--- src/rtl/dsp48_pkg.sv ---
// Shared widths and opmode encodings for the DSP48A1-style slice stages.
package dsp48_pkg;
   localparam int DAB_W = 48;
   localparam int M_W   = 36;
   localparam int P_W   = 48;

   typedef enum logic [1:0] {
      X_ZERO = 2'd0,
      X_M    = 2'd1,
      X_P    = 2'd2,
      X_DAB  = 2'd3
   } x_sel_e;

   typedef enum logic [1:0] {
      Z_ZERO = 2'd0,
      Z_PCIN = 2'd1,
      Z_P    = 2'd2,
      Z_C    = 2'd3
   } z_sel_e;

   localparam logic OP_ADD = 1'b0;
   localparam logic OP_SUB = 1'b1;
endpackage

--- src/rtl/dsp_pipe_reg.sv ---
// Optional pipeline register: CE, synchronous clear (priority over CE), async active-low reset.
// With REG=0 the register is bypassed and its control inputs have no effect.
module dsp_pipe_reg #(
   parameter int REG   = 1,
   parameter int WIDTH = 1
) (
   input  logic             clk,
   input  logic             rst_n,
   input  logic             ce_i,
   input  logic             clr_i,
   input  logic [WIDTH-1:0] d_i,
   output logic [WIDTH-1:0] q_o
);
   generate
      if (REG != 0) begin : g_reg
         logic [WIDTH-1:0] data_q;
         logic [WIDTH-1:0] data_d;

         always_comb begin
            data_d = data_q;
            if (clr_i)
               data_d = '0;
            else if (ce_i)
               data_d = d_i;
         end

         always_ff @(posedge clk or negedge rst_n) begin
            if (!rst_n)
               data_q <= '0;
            else
               data_q <= data_d;
         end

         assign q_o = data_q;
      end else begin : g_bypass
         logic unused_ctrl;
         assign unused_ctrl = ^{clk, rst_n, ce_i, clr_i};
         assign q_o         = d_i;
      end
   endgenerate
endmodule

--- src/rtl/dsp_post_adder_stage.sv ---
// Post-adder stage: X/Z operand muxes, add/subtract with carry-in, optional P/carry/opmode registers.
// Optional macro DSP_P_ZERO_DETECT_EN adds a registered P_ZERO flag.
module dsp_post_adder_stage
   import dsp48_pkg::*;
#(
   parameter int PREG        = 1,
   parameter int CARRYOUTREG = 1,
   parameter int OPMODE_REG  = 1
) (
   input  logic             clk,
   input  logic             rst_n,
   input  logic [DAB_W-1:0] DAB,
   input  logic [M_W-1:0]   m_reg,
   input  logic [P_W-1:0]   c_reg,
   input  logic [P_W-1:0]   pcin,
   input  logic [1:0]       opmode10,
   input  logic [1:0]       opmode32,
   input  logic             opmode7,
   input  logic             cin,
   input  logic             CEOPMODE,
   input  logic             CEP,
   input  logic             CECARRYIN,
   input  logic             RSTOPMODE,
   input  logic             RSTP,
   input  logic             RSTCARRYIN,
   output logic [M_W-1:0]   M,
   output logic [P_W-1:0]   P,
   output logic [P_W-1:0]   PCOUT,
   output logic             CARRYOUT,
`ifdef DSP_P_ZERO_DETECT_EN
   output logic             P_ZERO,
`endif
   output logic             CARRYOUTF
);
   logic [1:0]     opmode10_q;
   logic [1:0]     opmode32_q;
   logic           opmode7_q;
   logic [P_W-1:0] x_mux;
   logic [P_W-1:0] z_mux;
   logic [P_W:0]   post_sum;
   logic [P_W-1:0] p_q;
   logic           carry_q;

   dsp_pipe_reg #(.REG(OPMODE_REG), .WIDTH(2)) u_opmode10_reg (
      .clk(clk), .rst_n(rst_n), .ce_i(CEOPMODE), .clr_i(RSTOPMODE),
      .d_i(opmode10), .q_o(opmode10_q)
   );

   dsp_pipe_reg #(.REG(OPMODE_REG), .WIDTH(2)) u_opmode32_reg (
      .clk(clk), .rst_n(rst_n), .ce_i(CEOPMODE), .clr_i(RSTOPMODE),
      .d_i(opmode32), .q_o(opmode32_q)
   );

   dsp_pipe_reg #(.REG(OPMODE_REG), .WIDTH(1)) u_opmode7_reg (
      .clk(clk), .rst_n(rst_n), .ce_i(CEOPMODE), .clr_i(RSTOPMODE),
      .d_i(opmode7), .q_o(opmode7_q)
   );

   // P feedback taps the stage output, so with PREG=0 the X/Z=P selections form a loop.
   always_comb begin
      x_mux = '0;
      case (opmode10_q)
         X_ZERO:  x_mux = '0;
         X_M:     x_mux = {{(P_W-M_W){1'b0}}, m_reg};
         X_P:     x_mux = p_q;
         X_DAB:   x_mux = DAB;
         default: x_mux = '0;
      endcase
   end

   always_comb begin
      z_mux = '0;
      case (opmode32_q)
         Z_ZERO:  z_mux = '0;
         Z_PCIN:  z_mux = pcin;
         Z_P:     z_mux = p_q;
         Z_C:     z_mux = c_reg;
         default: z_mux = '0;
      endcase
   end

   // Bit P_W is the carry when adding and the borrow when subtracting.
   always_comb begin
      if (opmode7_q == OP_SUB)
         post_sum = {1'b0, z_mux} - ({1'b0, x_mux} + {{P_W{1'b0}}, cin});
      else
         post_sum = {1'b0, z_mux} + {1'b0, x_mux} + {{P_W{1'b0}}, cin};
   end

   dsp_pipe_reg #(.REG(PREG), .WIDTH(P_W)) u_p_reg (
      .clk(clk), .rst_n(rst_n), .ce_i(CEP), .clr_i(RSTP),
      .d_i(post_sum[P_W-1:0]), .q_o(p_q)
   );

   dsp_pipe_reg #(.REG(CARRYOUTREG), .WIDTH(1)) u_carry_reg (
      .clk(clk), .rst_n(rst_n), .ce_i(CECARRYIN), .clr_i(RSTCARRYIN),
      .d_i(post_sum[P_W]), .q_o(carry_q)
   );

`ifdef DSP_P_ZERO_DETECT_EN
   logic p_zero_d;
   assign p_zero_d = (post_sum[P_W-1:0] == '0);

   dsp_pipe_reg #(.REG(PREG), .WIDTH(1)) u_p_zero_reg (
      .clk(clk), .rst_n(rst_n), .ce_i(CEP), .clr_i(RSTP),
      .d_i(p_zero_d), .q_o(P_ZERO)
   );
`endif

   assign M         = m_reg;
   assign P         = p_q;
   assign PCOUT     = p_q;
   assign CARRYOUT  = carry_q;
   assign CARRYOUTF = carry_q;
endmodule

--- config.mk ---
export PLATFORM = asap7
export DESIGN_NAME = dsp_post_adder_stage
export DESIGN_NICKNAME = d
export VERILOG_FILES = /design/src/rtl/dsp48_pkg.sv /design/src/rtl/dsp_pipe_reg.sv /design/src/rtl/dsp_post_adder_stage.sv
export SDC_FILE = /design/constraint.sdc
export NUM_CORES = 1
export LEC_CHECK = 0
export BUFFER_PORTS_ARGS = -buffer_cell BUFx2_ASAP7_75t_R
export CAP_MARGIN = 20
export CELL_PAD_IN_SITES_DETAIL_PLACEMENT = 1
export CELL_PAD_IN_SITES_GLOBAL_PLACEMENT = 1
export CORE_MARGIN = 0.5
export CORE_UTILIZATION = 44
export CORNER = TC
export DETAILED_ROUTE_END_ITERATION = 16
export PLACE_DENSITY_LB_ADDON = 0.1
export SYNTH_ARGS = -nofsm -noshare
export SYNTH_HDL_FRONTEND = slang
export SYNTH_HIERARCHICAL = 1
export SYNTH_MINIMUM_KEEP_SIZE = 0
export SYNTH_SLANG_ARGS = --single-unit
--- constraint.sdc ---
# times in ps, capacitances in fF
create_clock -name clk -period 780 [get_ports clk]
set_input_delay 39 -clock clk [delete_from_list [all_inputs] [get_ports clk]]
set_output_delay 39 -clock clk [all_outputs]
set_load 1 [all_outputs]
==> out/qor.yml, run 1 <==
grt_pass1_wl_um: 9660
hold_buffers: 4
grt_pass1_vias: 17100
r2r-start: "u_opmode10_reg/q_o[1]"
synth_comb_area_leader: "compound AO/OA/AOI/OAI gates"
wl_per_cell_um: 2.94
clock_latency_ps: 57
grt_max_degree: 65
timing.fmax_mhz: 1470
hpwlAfterDp_um: 5520
drive_gt1_share_pct: 51.8
dieArea_sq_um: 516
synth.area.top_cells: "AND2x2 (11%), AO21x1 (11%), DFFASRHQNx1 (9.9%)"
crit_required_ps: 815
vias_per_cell: 8.34
cts_tree: "done"
setup.worst_path.start: "u_opmode10_reg/q_o[1]"
cp_max_fo: 59
clock-skew-final_ps: 5.20
async_reset_ff_share_pct: 100
synthTopCellsByCount: "AND2x2 (268), AO21x1 (251), BUFx2 (144), OR2x2 (116), NAND2x1 (94)"
p_leak_nw: 214
synth_xor_area_share_pct: 10.2
period_share_pct: 87.2
syn_inst: 1858
dieHeight_um: 22.7
grt_usage_pct: 15.1
maxCapViolCount: 0
drtIter0Drc: 312
io_buffers: 327
worst_pin_slew_ps: 288
htreeDepth: 2
gr-total-overflow: 0
routed_wl_um: 6620
syn_to_final_growth_pct: 9.33
setup-violations-final: 0
cts_setup_buffers: 0
syn_area_sq_um: 207
setup.worst_path.start_class: "flop"
route.detailed.drc: 0
crit_type: "reg2reg"
cts_buffers: 5
instances_no_fill: 2247
nets: 2284
clk_pin_slew_worst_paths_ps: 25
status: "finished, final reports clean"
avgSynthCellArea_sq_um: 0.112
fin_crit_ps: 680
cts_sinks: 54
cp-end-kind: "flop"
start_util_pct: 44.4
clock_path_buffers: 2
hold_violations: 0
ys_warn_count: 37
worstHoldPathType: "in2reg"
synth-simple-area-share_pct: 31.2
placedCellCount: 2234
yosysUniqueCellTypes: 51
worstPathArrival_ps: 714
num_rows: 80
synth-compound-area-share_pct: 35.7
die_x_um: 22.7
vias: 18700
gp_congestion: 0.639
ctsResizeCount: 0
synth-seq-cells: 54
ir_drop_mv: 1.13
relSlewSlack_pct: 10.1
core-area_sq_um: 468
drtAntennaViolNets: 0
yosysMostFrequentCell: "AND2x2"
setup_tns_ps: 0
drt_first_pass_iters: 4
hp-start: "opmode10[0]"
rsz0062_at_grt: "no"
diodes: 0
yosys.area_share.adder_pct: 3.94
clockRootBuffer: "BUFx8"
ys_seq_area_share_pct: 9.87
yosysTopAreaCellShare_pct: 11.3
slew_viol_final: 0
io_pins: 328
powerDensity_nw_per_um2: 2400
synthFlopType: "DFFASRHQNx1"
synth_area_leader_cell: "AND2x2"
registers in the layout, summed over array words and instances, names as in the netlist:
signal              count
u_opmode10_reg/q_o      2
u_p_reg/q_o            48
u_carry_reg/q_o         1
u_opmode32_reg/q_o      2
u_opmode7_reg/q_o       1
per-layer routing:
metal	global-route usage (%)	vias to the layer above	wire [um]
M7	0	-	0
M6	0.0738	2	3
M5	2.39	4	183
M4	3.93	253	685
M3	28.7	1215	3010
M2	38.6	10500	2730
M1	-	6820	-
worst max-delay path: stages, from the launching register on:
cell	delay, ps
DFFASRHQNx1	68
INVx2	20
BUFx3	70
AND2x2	38
AO21x1	15
AO22x1	50
XNOR2x2	57
OA21x2	28
AO221x1	41
AO21x1	32
AOI211x1	35
OA211x2	46
AO22x1	33
OA21x2	30
XNOR2x1	22
OA21x2	26
NAND2x2	10
AOI21x1	17
kinds of logic after synthesis:
group | after synthesis
adders and majority gates | 60
and+or+nand+nor | 695
buffers and inverters | 267
DFF | 54
xor gates and xnor gates | 131
other | 5
AOI/OAI and AO/OA | 646
layout by cell type, fill, tap and decap left out, drive strengths merged, types with 57 or more instances in the layout:
cell type	instances
AND2	269
AND3	57
AO21	252
AO22	93
AOI21	83
BUF	353
INV	94
NAND2	134
OA21	57
OR2	116
XNOR2	98
worst paths after layout:
path / end / slack (ps) / cells after the start
max reg2reg: u_p_reg/q_o[34] / 100 / 17
min reg2reg: u_p_reg/q_o[13] / 73 / 2
max in group asynchronous: u_p_reg/q_o[41] / 703 / 2
max: u_p_reg/q_o[34] / 100 / 17
min in group asynchronous: u_p_reg/q_o[13] / 21 / 2
min: u_opmode10_reg/q_o[0] / 3 / 3
where the power goes:
| part | leakage, nW | total (W) | internal [W] | switching, W |
|---|---|---|---|---|
| Sequential | 7.97 | 0.0000618 | 0.0000584 | 0.00000344 |
| Combinational | 204 | 0.000418 | 0.000192 | 0.000226 |
| Clock | 1.69 | 0.0000643 | 0.0000280 | 0.0000363 |
cell type report:
cell class              instances  area [sq um]
repair buffers                347          25.8
flip-flops and latches         54          20.5
inverters                      92          4.18
multi-input cells            1532           168
tie cells                      54          2.36
fillers                      3442           241
clock inverters                 2         0.204
clock buffers                   6          1.05
well taps                     160          4.67
metrics by stage:
step / area [sq um] / hold WS [ps] / total power [W] / worst slack [ps] / utilization (%)
after floorplan: 210 / 17.8 / 0.000408 / 81.9 / -
after global placement: 225 / 50.0 / 0.000475 / 119 / 48.1
after detailed placement: 225 / 50.9 / 0.000477 / 107 / 48.1
after CTS: 227 / 0.255 / 0.000544 / 104 / 48.5
after global routing: 227 / 0.0583 / 0.000564 / 76.7 / 48.5
final: 227 / 3.45 / 0.000545 / 100 / 48.5
(Power assumes the default switching activity.)
==> inputs of run 2 (changes only) <==
==> constraint.sdc (replaced) <==
# times in ps, capacitances in fF
create_clock -name clk -period 780 [get_ports clk]
set_input_delay 78 -clock clk [delete_from_list [all_inputs] [get_ports clk]]
set_output_delay 78 -clock clk [all_outputs]
set_load 1 [all_outputs]
==> run 2 against run 1 <==
Compared with the run above: combinational power about the same; largest power group unchanged; clock skew rose by 0.68 ps; hold slack gained 21 ps; largest cell class unchanged; clock power shrank 0.9%; global-route usage about the same.
==> out/qor.yml, run 2 (same netlist as run 1, synthesis figures left out) <==
status: "finished, final reports clean"  # unchanged
hold_buffers: 0  # was 4
largest_reg_flops: 48  # unchanged
r2r_slack_ps: 96  # was 100 ps
worst_pin_slew_ps: 293  # was 288 ps
wl_per_cell_um: 2.95  # was 2.94 um
wl_m3_um: 2990  # was 3010 um
routed_wl_um: 6610  # was 6620 um
route.detailed.drc: 0  # unchanged
instances_no_fill: 2242  # was 2247
cts_setup_buffers: 0  # unchanged
cp_cell_sequence: "INVx2 > BUFx3 > AND2x2 > AO21x1 > AO22x1 > XNOR2x2 > AND2x2 > AND2x2 > AO221x1 > AO221x1 > AO21x1 > AO21x1 > NAND2x1 > AO32x1 > XNOR2x1 > NAND2x2 > AOI21x1"  # was INVx2 > BUFx3 > AND2x2 > AO21x1 > AO22x1 > XNOR2x2 > OA21x2 > AO221x1 > AO21x1 > AOI211x1 > OA211x2 > AO22x1 > OA21x2 > XNOR2x1 > OA21x2 > NAND2x2 > AOI21x1
gr-total-overflow: 0  # unchanged
ctsResizeCount: 0  # unchanged
drt-m2-wl_um: 2770  # was 2730 um
dieHeight_um: 22.7  # unchanged
vias_per_cell: 8.31  # was 8.34
cts_tree: "done"  # unchanged
dpl_cell_area_sq_um: 225  # about the same
period_share_pct: 87.7  # was 87.2%
wl_m4_um: 632  # was 685 um
p_leak_nw: 213  # was 214 nW
cp_max_fo: 59  # unchanged
mostFrequentLayoutCells: "BUFx2 (326), AND2x2 (268), AO21x1 (251)"  # was BUFx2 (331), AND2x2 (268), AO21x1 (251)
fin_area_sq_um: 227  # about the same
timing.fmax_mhz: 1460  # was 1470 MHz
io_pins: 328  # unchanged
grt_pass1_wl_um: 9670  # was 9660 um
hpwlAfterDp_um: 5510  # was 5520 um
slew_viol_final: 0  # unchanged
clk_pin_slew_worst_paths_ps: 28  # was 25 ps
setup.worst_path.start_class: "flop"  # unchanged
min_to: "u_carry_reg/q_o"  # was u_opmode10_reg/q_o[0]
drt_first_pass_iters: 4  # unchanged
cp_num_buf_inv: 2  # unchanged
crit_required_ps: 818  # was 815 ps
ir_drop_mv: 0.955  # was 1.13 mV
start_util_pct: 44.4  # unchanged
cts_sinks: 54  # unchanged
nets: 2279  # was 2284
r2r-start: "u_opmode10_reg/q_o[1]"  # unchanged
slowest_stage: "BUFx3"  # unchanged
final_common_cell: "BUFx2"  # unchanged
hold_violations: 0  # unchanged
grt_usage_pct: 15.1  # about the same
rsz0062_at_grt: "no"  # unchanged
core-area_sq_um: 468  # unchanged
critPathTopFamily: "compound AO/OA/AOI/OAI gates"  # unchanged
dieArea_sq_um: 516  # unchanged
whs_path_depth: 2  # was 3
grt_max_degree: 62  # was 65
powerDensity_nw_per_um2: 2400  # about the same
io_buffers: 327  # unchanged
drtAntennaViolNets: 0  # unchanged
htreeDepth: 2  # unchanged
hp-start: "RSTCARRYIN"  # was opmode10[0]
worstHoldPathType: "in2reg"  # unchanged
slowest_delay_ps: 71  # was 70 ps
crit_type: "reg2reg"  # unchanged
clock_path_buffers: 2  # unchanged
diodes: 0  # unchanged
fin_crit_ps: 684  # was 680 ps
syn_to_final_growth_pct: 9.21  # was 9.33%
relSlewSlack_pct: 8.32  # was 10.1%
cp-end-kind: "flop"  # unchanged
vias: 18600  # was 18.7k
maxCapViolCount: 0  # unchanged
place_ws_ps: 106  # was 107 ps
setup_tns_ps: 0  # unchanged
drive_gt1_share_pct: 51.7  # was 51.8%
die_x_um: 22.7  # unchanged
clock-skew-final_ps: 5.89  # was 5.20 ps
setup-violations-final: 0  # unchanged
clockRootBuffer: "BUFx8"  # unchanged
gp_congestion: 0.653  # was 0.639
r2r_end: "u_p_reg/q_o[44]"  # was u_p_reg/q_o[34]
grt_pass1_vias: 17300  # was 17.1k
final.setup.worst_slack_ps: 95.6  # was 100 ps
cts_buffers: 5  # unchanged
num_rows: 80  # unchanged
drtIter0Drc: 365  # was 312
worstPathArrival_ps: 722  # was 714 ps
placedCellCount: 2234  # unchanged
clock_latency_ps: 59  # was 57 ps
rr_worst_depth: 17  # unchanged
## run 2: cell count changes in the layout (fill, tap and decap cells not counted)
cell	before	now
BUFx2	331	326
BUFx3	11	12
BUFx6f	4	3
BUFx8	6	5
CKINVDCx6p67	0	1
INVx5	2	1
INVx6	0	1
## run 2: power breakdown
| part | internal [W] | switching (W) | total [W] |
|---|---|---|---|
| Clock | 0.0000251 | 0.0000386 | 0.0000637 |
| Sequential | 0.0000583 | 0.00000338 | 0.0000617 |
| Combinational | 0.000192 | 0.000227 | 0.000419 |
## run 2: worst reg2reg max path, stage delays in order, from the launching register on
cell	delay, ps
DFFASRHQNx1	69
INVx2	20
BUFx3	71
AND2x2	64
AO21x1	16
AO22x1	56
XNOR2x2	60
AND2x2	32
AND2x2	25
AO221x1	34
AO221x1	34
AO21x1	35
AO21x1	41
NAND2x1	21
AO32x1	32
XNOR2x1	27
NAND2x2	11
AOI21x1	17
## run 2: stage by stage
stage	hold WS [ps]	power (W)	utilization (%)
floorplan	56.8	0.000408	-
global placement	72.8	0.000476	48.1
detailed placement	73.5	0.000478	48.1
CTS	21.2	0.000542	48.4
global route	21.1	0.000564	48.4
finish	24.0	0.000544	48.4
## run 2: layout make-up
type	instances	area, sq um
Clock inverter	3	0.569
Timing Repair Buffer	342	25.4
Multi-Input combinational cell	1532	168
Tie cell	54	2.36
Fill cell	3495	241
Sequential cell	54	20.5
Tap cell	160	4.67
Inverter	92	4.18
Clock buffer	5	0.875
## run 2: worst max path at each step
stage / from / endpoint / slack (ps) / cells after the start
2_1_floorplan: u_opmode10_reg/q_o[1] / u_p_reg/q_o[44] / 82 / 24
3_3_place_gp: u_opmode10_reg/q_o[1] / u_p_reg/q_o[44] / 116 / 20
3_5_place_dp: u_opmode10_reg/q_o[1] / u_p_reg/q_o[44] / 106 / 20
4_1_cts: u_opmode10_reg/q_o[1] / u_p_reg/q_o[44] / 101 / 20
5_1_grt: u_opmode10_reg/q_o[1] / u_p_reg/q_o[44] / 70 / 20
6_report: u_opmode10_reg/q_o[1] / u_p_reg/q_o[44] / 96 / 17
## run 2: routing by layer
layer / share of wire [%] / global-route usage [%]
M7: 0 / 0
M6: 0.030 / 0
M5: 3.2 / 2.87
M4: 9.6 / 3.53
M3: 45 / 28.7
M2: 42 / 38.6
